===== config.mk =====
export PLATFORM = asap7
export DESIGN_NAME = full_32bit_adder_flat
export DESIGN_NICKNAME = d
export VERILOG_FILES = /design/src/rtl/adder_pkg.sv /design/src/rtl/full_32bit_adder_if.sv /design/src/rtl/full_adder.sv /design/src/rtl/full_32bit_adder.sv /design/src/flat_wrapper.sv
export SDC_FILE = /design/constraint.sdc
export NUM_CORES = 1
export LEC_CHECK = 0
export ABC_AREA = 0
export BUFFER_PORTS_ARGS = -buffer_cell BUFx2_ASAP7_75t_R
export CORE_MARGIN = 1
export CORE_UTILIZATION = 48
export CORNER = WC
export CTS_BUF_LIST = BUFx4_ASAP7_75t_R BUFx8_ASAP7_75t_R
export DETAILED_ROUTE_END_ITERATION = 10
export MAX_ROUTING_LAYER = M5
export PLACE_DENSITY = 0.9
export SLEW_MARGIN = 20
export SYNTH_ARGS = -nofsm -noshare
export SYNTH_HDL_FRONTEND = slang
export SYNTH_SLANG_ARGS = --single-unit

===== constraint.sdc =====
# times in ps, capacitances in fF
create_clock -name clk -period 2540 [get_ports clk]
set_input_delay 381 -clock clk [delete_from_list [all_inputs] [get_ports clk]]
set_output_delay 381 -clock clk [all_outputs]
set_load 2 [all_outputs]

===== src/rtl/adder_pkg.sv =====
// Shared width and word type for the ripple-carry adder.
// Pure declarations; no latency.
// No flow control involved.
package adder_pkg;

   localparam int ADDER_WIDTH = 32;

   typedef logic [ADDER_WIDTH-1:0] word_t;

endpackage


===== src/rtl/full_32bit_adder_if.sv =====
// Operand/result bundle for full_32bit_adder; the optional ovf signal exists only
// when FULL_32BIT_ADDER_OVF_EN is defined.
// master = operand source / result sink, slave = the adder. No ready: sink always accepts.
interface full_32bit_adder_if
   import adder_pkg::*;
#(
   parameter int WIDTH = ADDER_WIDTH
);

   logic             in_valid;
   logic [WIDTH-1:0] a;
   logic [WIDTH-1:0] b;
   logic             cin;
   logic             out_valid;
   logic [WIDTH-1:0] sum;
   logic             cout;
`ifdef FULL_32BIT_ADDER_OVF_EN
   logic             ovf;

   modport master (output in_valid, a, b, cin, input out_valid, sum, cout, ovf);
   modport slave  (input in_valid, a, b, cin, output out_valid, sum, cout, ovf);
`else
   modport master (output in_valid, a, b, cin, input out_valid, sum, cout);
   modport slave  (input in_valid, a, b, cin, output out_valid, sum, cout);
`endif

endinterface


===== src/rtl/full_adder.sv =====
// Single-bit full-adder cell, the link of the ripple chain.
// Purely combinational, zero cycles.
// No flow control.
module full_adder (
   input  logic a,
   input  logic b,
   input  logic cin,
   output logic sum,
   output logic cout
);

   assign sum  = a ^ b ^ cin;
   assign cout = (a & b) | (a & cin) | (b & cin);

endmodule


===== src/rtl/full_32bit_adder.sv =====
// Registered unsigned WIDTH-bit add with carry in/out; FULL_32BIT_ADDER_OVF_EN adds signed ovf.
// Latency 1 cycle, one add per cycle.
// No backpressure; in_valid=0 drops out_valid and freezes sum/cout(/ovf).
module full_32bit_adder
   import adder_pkg::*;
#(
   parameter int WIDTH = ADDER_WIDTH
) (
   input  logic             clk,
   input  logic             rst,
   full_32bit_adder_if.slave bus
);

   // carry[i] is the carry into bit i; carry[WIDTH] is the final carry out
   logic [WIDTH:0]   carry;
   logic [WIDTH-1:0] sum_c;

   logic [WIDTH-1:0] sum_q;
   logic             cout_q;
   logic             valid_q;

   assign carry[0] = bus.cin;

   genvar i;
   generate
      for (i = 0; i < WIDTH; i++) begin : g_cell
         full_adder u_fa (
            .a    (bus.a[i]),
            .b    (bus.b[i]),
            .cin  (carry[i]),
            .sum  (sum_c[i]),
            .cout (carry[i+1])
         );
      end
   endgenerate

   // Valid flag tracks in_valid one cycle later; reset kills anything in flight
   always_ff @(posedge clk or posedge rst) begin
      if (rst) begin
         valid_q <= 1'b0;
      end else begin
         valid_q <= bus.in_valid;
      end
   end

   // Result registers load only on a valid input and otherwise keep the last result
   always_ff @(posedge clk or posedge rst) begin
      if (rst) begin
         sum_q  <= '0;
         cout_q <= 1'b0;
      end else if (bus.in_valid) begin
         sum_q  <= sum_c;
         cout_q <= carry[WIDTH];
      end
   end

   assign bus.sum       = sum_q;
   assign bus.cout      = cout_q;
   assign bus.out_valid = valid_q;

`ifdef FULL_32BIT_ADDER_OVF_EN
   logic ovf_q;

   // Signed overflow: carry into the sign bit disagrees with carry out of it
   always_ff @(posedge clk or posedge rst) begin
      if (rst) begin
         ovf_q <= 1'b0;
      end else if (bus.in_valid) begin
         ovf_q <= carry[WIDTH] ^ carry[WIDTH-1];
      end
   end

   assign bus.ovf = ovf_q;
`endif

endmodule


===== src/flat_wrapper.sv =====
// flat-port wrapper written by rule: the top's interface ports become plain ports
module full_32bit_adder_flat import adder_pkg::*;
#(
   parameter int WIDTH = ADDER_WIDTH
)
  (clk, rst, bus_in_valid, bus_a, bus_b, bus_cin, bus_out_valid, bus_sum, bus_cout);
  full_32bit_adder_if #(.WIDTH(WIDTH)) bus_i ();
  input  logic clk;
  input  logic rst;
  input wire logic [$bits(bus_i.in_valid)-1:0] bus_in_valid;
  input wire logic [$bits(bus_i.a)-1:0] bus_a;
  input wire logic [$bits(bus_i.b)-1:0] bus_b;
  input wire logic [$bits(bus_i.cin)-1:0] bus_cin;
  output wire logic [$bits(bus_i.out_valid)-1:0] bus_out_valid;
  output wire logic [$bits(bus_i.sum)-1:0] bus_sum;
  output wire logic [$bits(bus_i.cout)-1:0] bus_cout;
  assign bus_i.in_valid = bus_in_valid;
  assign bus_i.a = bus_a;
  assign bus_i.b = bus_b;
  assign bus_i.cin = bus_cin;
  assign bus_out_valid = bus_i.out_valid;
  assign bus_sum = bus_i.sum;
  assign bus_cout = bus_i.cout;
  full_32bit_adder #(.WIDTH(WIDTH)) u_core (.clk(clk), .rst(rst), .bus(bus_i));
endmodule

==> results.toml, run 1 <==
[status]
status = "completed"

[yosys]
synth_cell_types = 10
syn_area_sq_um = 30.05
ys_ff_latch = 34
postSynthCellCount = 220
synth_seq_area_share_pct = 42.89
yosysWarnings = 1
syn_area_per_cell_sq_um = 0.1366

[setup_path]
cpPeakStageDelay_ps = 70
rrSetupSlack_ps = 2366
crit_arrival_ps = 2346
worstSetupStartpointType = "input port"
reg2reg_from = "u_core.bus.sum[11]"
r2r-end = "u_core.bus.sum[11]"
crit_buf_inv = 22
crit_path_top_delay_cell = "FAx1"
crit_top_cell = "FAx1"
path_class = "input port to register"
critPathTopFamily = "adder cells"
rr_worst_depth = 2
cp_max_fo = 1
end_kind = "register"
crit_required_ps = 2589

[placement]
dp_hpwl_um = 474.3
portBuffers = 101
globalplace.congestion = 0.5745
dp_slack_ps = 131.9
detailed_place.area_sq_um = 39.82

[power]
pwr-share-clk_pct = 21.0
p_comb_share_pct = 41.4
p_total_uw = 39.31
switchingPower_uw = 12.83
p_sw_share_pct = 32.63
intPower_uw = 26.17
seqPwrFrac_pct = 37.6
powerDensity_nw_per_um2 = 966.8
peakVddDrop_mv = 0.2968
leakagePower_nw = 310.6

[cts]
cts.sinks = 34
clk_latency_ps = 76
htree_levels = 2
numCtsBuffers = 5
clockRootBuffer = "BUFx4"
max-clock-path-buffers = 2
cts_tree = "done"
clk_pin_slew_worst_paths_ps = 30
cts_hold_buf = 0
cts_setup_buffers = 0
cts_resized = 0

[layout]
design_area_sq_um = 40.66
antenna_cells = 0
final_util_pct = 65.87
nets = 455
area_delta_synth_final_pct = 35.32
drive_gt1_share_pct = 40.45

[timing]
skew_ps = 0
final-max-slew-violation-count = 0
worst_slew_margin_rel_pct = 30.72
setup_slack_ps = 243.1
hold_viol = 0
rsz0062_at_grt = "false"
post-route-period-util_pct = 90.43
timing.final.crit_period_ps = 2297
fin_tns_setup_ps = 0
tightest_slew_ps = 221.7
fmax_mhz = 435.4
setup_viol = 0

[grt]
grt-ovfl-total = 0
grt_pass1_wl_um = 975
grt_max_degree = 35
grt_pass1_vias = 2346
track_usage_pct = 9.800

[hold_path]
min_path_type = "register to register"
whs_path_depth = 2
min_to = "u_core.bus.sum[21]"
hp-start = "u_core.bus.sum[21]"

[floorplan]
core_sq_um = 61.73
pin_count = 102
die_x_um = 9.912
die-area_sq_um = 98.25
row_count = 29
fp.dieH_um = 9.912
initial_core_util_pct = 48.68

[route]
totalWireLength_um = 544
drc_errors = 0
postRouteAntennaNets = 0
first_pass_iters = 4
vias_per_cell = 5.104
dr_wl_m3_um = 261
vias = 2113
m2_length_um = 182
drtIter0Drc = 31
dr_wl_m4_um = 52
wl_per_cell_um = 1.314

[flow_run]
maxCapViolCount = 0
tightest hold or removal path, cell delays in order, from the launching register on:
cell and delay, ps:
DFFASRHQNx1 80, INVx1 16, OA21x2 36
cells in the final DEF, fill, tap and decap left out:
cell / instances
BUFx8: 1
BUFx4: 6
INVx2: 2
OA21x2: 33
BUFx2: 101
FAx1: 32
INVx1: 79
DFFASRHQNx1: 34
TIEHIx1: 34
BUFx3: 1
NAND2x1: 33
cell usage after synthesis:
| master | instances | area [sq um] |
|---|---|---|
| BUFx12f | 1 | 0.2624 |
| BUFx2 | 1 | 0.07290 |
| BUFx3 | 4 | 0.3499 |
| BUFx6f | 1 | 0.1458 |
| DFFASRHQNx1 | 34 | 12.89 |
| FAx1 | 32 | 6.532 |
| INVx1 | 80 | 3.499 |
| NAND2x1 | 33 | 2.887 |
| OA21x2 | 33 | 3.368 |
| TIEHIx1 | 1 | 0.04374 |
per-stage QoR:
step                std cells  hold WS [ps]
floorplan                 253         116.1
global route              414         107.6
CTS                       414         105.3
detailed placement        406         105.3
global placement          406         104.3
finish                    414         105.0
kinds of logic after synthesis:
group | count (synthesis) | share of synthesized area (%)
fa+ha+maj | 32 | 21.74
simple gates | 33 | 9.607
buf+inv | 87 | 14.41
flops | 34 | 42.89
compound gates | 33 | 11.21
other cells | 1 | 0.1456
worst max-delay path by stage:
| stage | start | endpoint | slack (ps) | cells past startpoint |
|---|---|---|---|---|
| 2_1_floorplan | bus_b[0] | u_core.bus.sum[31] | 297 | 55 |
| 5_1_grt | bus_b[0] | u_core.bus.sum[31] | 108 | 56 |
| 3_3_place_gp | bus_b[0] | u_core.bus.sum[31] | 184 | 56 |
| 4_1_cts | bus_b[0] | u_core.bus.sum[31] | 213 | 56 |
| 6_report | bus_b[0] | u_core.bus.sum[31] | 243 | 56 |
| 3_5_place_dp | bus_b[0] | u_core.bus.sum[31] | 132 | 56 |
flip-flops by register name, summed over array words and instances (netlist names):
signal                flops
u_core.bus.cout           1
u_core.bus.out_valid      1
u_core.bus.sum           32
area by class of cell:
cell class | instances | area [sq um]
Fill cell | 336 | 21.07
Sequential cell | 34 | 12.89
Multi-Input combinational cell | 98 | 12.79
Timing Repair Buffer | 102 | 7.450
Inverter | 80 | 3.514
Tap cell | 58 | 1.691
Tie cell | 34 | 1.487
Clock buffer | 7 | 0.7873
Clock inverter | 1 | 0.05832
power by group through the flow:
stage	clock [mW]	sequential (mW)	combinational, mW
4_1_cts	0.00843	0.0148	0.0165
6_report	0.00825	0.0148	0.0163
3_3_place_gp	0	0.0151	0.0161
2_1_floorplan	0	0.0150	0.0113
3_5_place_dp	0	0.0151	0.0164
5_1_grt	0.00879	0.0149	0.0173
per-layer routing:
layer	GRT usage [%]	share of wire, %	vias up
M1	-	-	776
M2	14.91	33	1133
M3	15.09	48	150
M4	3.226	9.6	54
M5	3.796	8.6	0
M6	-	0	0
M7	-	0	-
(Power assumes the default switching activity.)
==> run 2, diff against run 1 <==
--- a/config.mk
+++ b/config.mk
@@ -10,10 +10,10 @@
 export CORE_MARGIN = 1
 export CORE_UTILIZATION = 48
 export CORNER = WC
-export CTS_BUF_LIST = BUFx4_ASAP7_75t_R BUFx8_ASAP7_75t_R
 export DETAILED_ROUTE_END_ITERATION = 10
 export MAX_ROUTING_LAYER = M5
 export PLACE_DENSITY = 0.9
+export RECOVER_POWER = 100
 export SLEW_MARGIN = 20
 export SYNTH_ARGS = -nofsm -noshare
 export SYNTH_HDL_FRONTEND = slang
==> results.toml, run 2 (synthesized netlist as in run 1, its figures left out) <==
[status]
status = "finished with violations"
violations = "slew limit"

[cts]
clockRootBuffer = "BUFx2"
cts.sinks = 34
clk_pin_slew_worst_paths_ps = 46
clk_latency_ps = 74
numCtsBuffers = 5
cts_tree = "done"
max-clock-path-buffers = 2
cts_setup_buffers = 0
cts_hold_buf = 0
htree_levels = 2
cts_resized = 0

[timing]
setup_viol = 0
timing.final.crit_period_ps = 2299
rsz0062_at_grt = "false"
fmax_mhz = 434.9
setup_slack_ps = 240.5
post-route-period-util_pct = 90.53
hold_viol = 0
tightest_slew_ps = 437.1
fin_tns_setup_ps = 0
final-max-slew-violation-count = 35
skew_ps = 0
worst_slew_margin_rel_pct = -36.58

[hold_path]
hp-start = "u_core.bus.sum[21]"
min_path_type = "register to register"

[grt]
grt_pass1_vias = 2346
grt_max_degree = 35
grt_pass1_wl_um = 976
grt-ovfl-total = 0
track_usage_pct = 9.848

[setup_path]
end_kind = "register"
cp_max_fo = 1
crit_arrival_ps = 2346
crit_required_ps = 2587
cpPeakStageDelay_ps = 70
crit_top_cell = "FAx1"
crit_path_top_delay_cell = "FAx1"
critPathTopFamily = "adder cells"
path_class = "input port to register"
worstSetupStartpointType = "input port"
reg2reg_from = "u_core.bus.sum[11]"
crit_buf_inv = 22
critPathLaunch = "bus_b[0]"

[layout]
layout_commonest_cell = "BUFx2"
multi_input_area_sq_um = 12.79
area_delta_synth_final_pct = 35.13
final_cell_mix = "108 x BUFx2, 80 x INVx1, 34 x DFFASRHQNx1, 34 x TIEHIx1"
largest_register_ffs = 32
antenna_cells = 0
drive_gt1_share_pct = 40.17
regArea_sq_um = 12.89
final_util_pct = 65.78
nets = 455
design_area_sq_um = 40.61
nFillCells = 333

[route]
vias = 2107
wl_per_cell_um = 1.319
drtIter0Drc = 30
totalWireLength_um = 546
postRouteAntennaNets = 0
vias_per_cell = 5.089
first_pass_iters = 4
drc_errors = 0

[floorplan]
pin_count = 102
row_count = 29
core_sq_um = 61.73
initial_core_util_pct = 48.68
fp.dieH_um = 9.912
die_x_um = 9.912
die-area_sq_um = 98.25

[placement]
portBuffers = 101
dp_hpwl_um = 474.3
detailed_place.area_sq_um = 39.82
globalplace.congestion = 0.5745
dp_slack_ps = 131.9

[power]
powerDensity_nw_per_um2 = 962.0
leakagePower_nw = 309.1
peakVddDrop_mv = 0.3513

[flow_run]
maxCapViolCount = 0
[run 2: cell types whose count changed in the layout (fill, tap and decap cells not counted)]
cell / before / now
BUFx10: 0 / 1
BUFx2: 101 / 108
BUFx3: 1 / 0
BUFx4: 6 / 0
INVx1: 79 / 80
INVx2: 2 / 0
[run 2: worst paths after layout]
path	slack (ps)	cells after the start	endpoint
setup / recovery	241	56	u_core.bus.sum[31]
hold / removal	104	2	u_core.bus.sum[21]
setup reg to reg	2364	2	u_core.bus.sum[11]
hold reg to reg	104	2	u_core.bus.sum[21]
max in group asynchronous	2039	2	u_core.bus.sum[20]
min in group asynchronous	420	2	u_core.bus.sum[5]
[run 2: power breakdown]
| group | internal, mW | switching, mW |
|---|---|---|
| logic | 0.00766 | 0.00840 |
| clock network | 0.00418 | 0.00384 |
| registers | 0.0141 | 0.000612 |
| total | 0.0259 | 0.0129 |
[run 2: cell type report]
cell class / count / area share [%]
timing repair buffer: 102 / 18.31
tap: 58 / 4.165
clock buffer: 8 / 2.011
inverter: 80 / 8.618
tie: 34 / 3.662
sequential: 34 / 31.74
multi-input combinational: 98 / 31.49
[run 2: worst register-to-register path: stages, from the launching register on]
cell         delay [ps]
DFFASRHQNx1          97
INVx1                24
OA21x2               34
[run 2: per-stage QoR]
stage | hold WS [ps] | std cells | power (mW)
3_5_place_dp | 105.3 | 406 | 0.03149
2_1_floorplan | 116.1 | 253 | 0.02632
3_3_place_gp | 104.3 | 406 | 0.03119
6_report | 104.0 | 414 | 0.03906
4_1_cts | 104.4 | 414 | 0.03940
5_1_grt | 106.8 | 414 | 0.04079
[run 2: per-layer routing]
metal | wire [um] | GRT usage, % | vias up | part of all wire, %
M1 | - | - | 776 | -
M2 | 181 | 14.95 | 1129 | 33
M3 | 262 | 15.12 | 147 | 48
M4 | 54 | 3.350 | 55 | 9.9
M5 | 48 | 3.796 | 0 | 8.8
M6 | 0 | - | 0 | 0
M7 | 0 | - | - | 0
==> run 3, diff against run 2 <==
--- a/config.mk
+++ b/config.mk
@@ -14,6 +14,7 @@
 export MAX_ROUTING_LAYER = M5
 export PLACE_DENSITY = 0.9
 export RECOVER_POWER = 100
+export REMOVE_ABC_BUFFERS = 1
 export SLEW_MARGIN = 20
 export SYNTH_ARGS = -nofsm -noshare
 export SYNTH_HDL_FRONTEND = slang
==> results.toml, run 3 (synthesized netlist as in run 1, its figures left out) <==
[status]
status = "finished with violations"
violations = "slew limit"

[power]
peakVddDrop_mv = 0.2406
p_total_uw = 36.98
leakagePower_nw = 302.5
powerDensity_nw_per_um2 = 917.6

[timing]
fmax_mhz = 432.1
final-max-slew-violation-count = 35
fin_hold_ws_ps = 103.7
setup_slack_ps = 225.9
hold_viol = 0
worst_slew_margin_rel_pct = -37.49
fin_tns_setup_ps = 0
rsz0062_at_grt = "false"
timing.final.crit_period_ps = 2314
setup_viol = 0
post-route-period-util_pct = 91.11
tightest_slew_ps = 440.0
skew_ps = 0

[setup_path]
crit_arrival_ps = 2359
cp_max_fo = 1
cpPeakStageDelay_ps = 70
worstSetupStartpointType = "input port"
path_class = "input port to register"
crit_top_cell = "FAx1"
crit_path_top_delay_cell = "FAx1"
end_kind = "register"
crit_required_ps = 2585

[grt]
grt_max_degree = 38
grt_use_m2_pct = 15.32
track_usage_pct = 10.31
grt-ovfl-total = 0
gr-max-usage-layer = "M3"
grt_pass1_vias = 2393
grtUsagem4_pct = 3.515
m3_usage_pct = 16.43
grt_pass1_wl_um = 1005

[cts]
cts_resized = 0
cts_hold_buf = 0
clockRootBuffer = "BUFx2"
cts_tree = "done"
numCtsBuffers = 5
clk_latency_ps = 74
htree_levels = 2
cts.sinks = 34
cts_setup_buffers = 0
max-clock-path-buffers = 2
clk_pin_slew_worst_paths_ps = 43

[floorplan]
die-area_sq_um = 98.25
die_x_um = 9.912
row_count = 29
pin_count = 102
fp.dieH_um = 9.912
initial_core_util_pct = 48.68
core_sq_um = 61.73

[layout]
final_cell_mix = "109 x BUFx2, 80 x INVx1, 34 x DFFASRHQNx1, 34 x TIEHIx1"
layout_commonest_cell = "BUFx2"
nets = 455
antenna_cells = 0
largest_register_ffs = 32
area_delta_synth_final_pct = 34.11
drive_gt1_share_pct = 40.00
stdcell_count = 413

[route]
drc_errors = 0
totalWireLength_um = 580
vias_per_cell = 5.201
postRouteAntennaNets = 0
wl_per_cell_um = 1.404
first_pass_iters = 2
drtIter0Drc = 42
vias = 2148

[placement]
dp_hpwl_um = 506.6
dp_slack_ps = 111.3
dp.cells = 406
globalplace.congestion = 0.5874
portBuffers = 101

[hold_path]
min_path_type = "register to register"

[flow_run]
maxCapViolCount = 0
run 3: final timing paths:
check / startpoint / endpoint / slack [ps] / cells past startpoint
worst max-delay path: bus_b[0] / u_core.bus.sum[31] / 226 / 56
worst min-delay path: u_core.bus.sum[28] / u_core.bus.sum[28] / 104 / 2
worst max register to register: u_core.bus.sum[12] / u_core.bus.sum[12] / 2363 / 2
worst min register to register: u_core.bus.sum[28] / u_core.bus.sum[28] / 104 / 2
max in group asynchronous: rst / u_core.bus.sum[14] / 2036 / 2
min in group asynchronous: rst / u_core.bus.sum[21] / 422 / 2
run 3: report_power, final:
part           switching [mW]  internal [mW]  leakage (nW)  total (mW)
Sequential           0.000621         0.0141          89.2      0.0148
Combinational         0.00848        0.00766           207      0.0163
Clock                 0.00369        0.00217          6.60     0.00586
run 3: routing by layer:
| layer | wire length [um] | vias to the layer above |
|---|---|---|
| M7 | 0 | - |
| M6 | 0 | 0 |
| M5 | 45 | 0 |
| M4 | 64 | 58 |
| M3 | 287 | 147 |
| M2 | 182 | 1167 |
| M1 | - | 776 |
run 3: worst max-delay path, delay by kind of cell:
| family | cells | cell delay [ps] |
|---|---|---|
| fa+ha+maj | 32 | 1316 |
| compound gates | 1 | 40 |
| buf+inv | 22 | 598 |
| simple gates | 1 | 18 |
run 3: layout make-up:
type,count,area [sq um]
clock buffers,7,0.5103
fillers,352,21.43
inverters,80,3.499
multi-input cells,98,12.79
flip-flops and latches,34,12.89
well taps,58,1.691
tie cells,34,1.487
repair buffers,102,7.436
run 3: through the flow:
stage | utilization, % | area [sq um]
6_report | 65.28 | 40.30
5_1_grt | 65.28 | 40.30
4_1_cts | 65.33 | 40.33
3_5_place_dp | 64.50 | 39.82
3_3_place_gp | 64.50 | 39.82
2_1_floorplan | - | 30.66
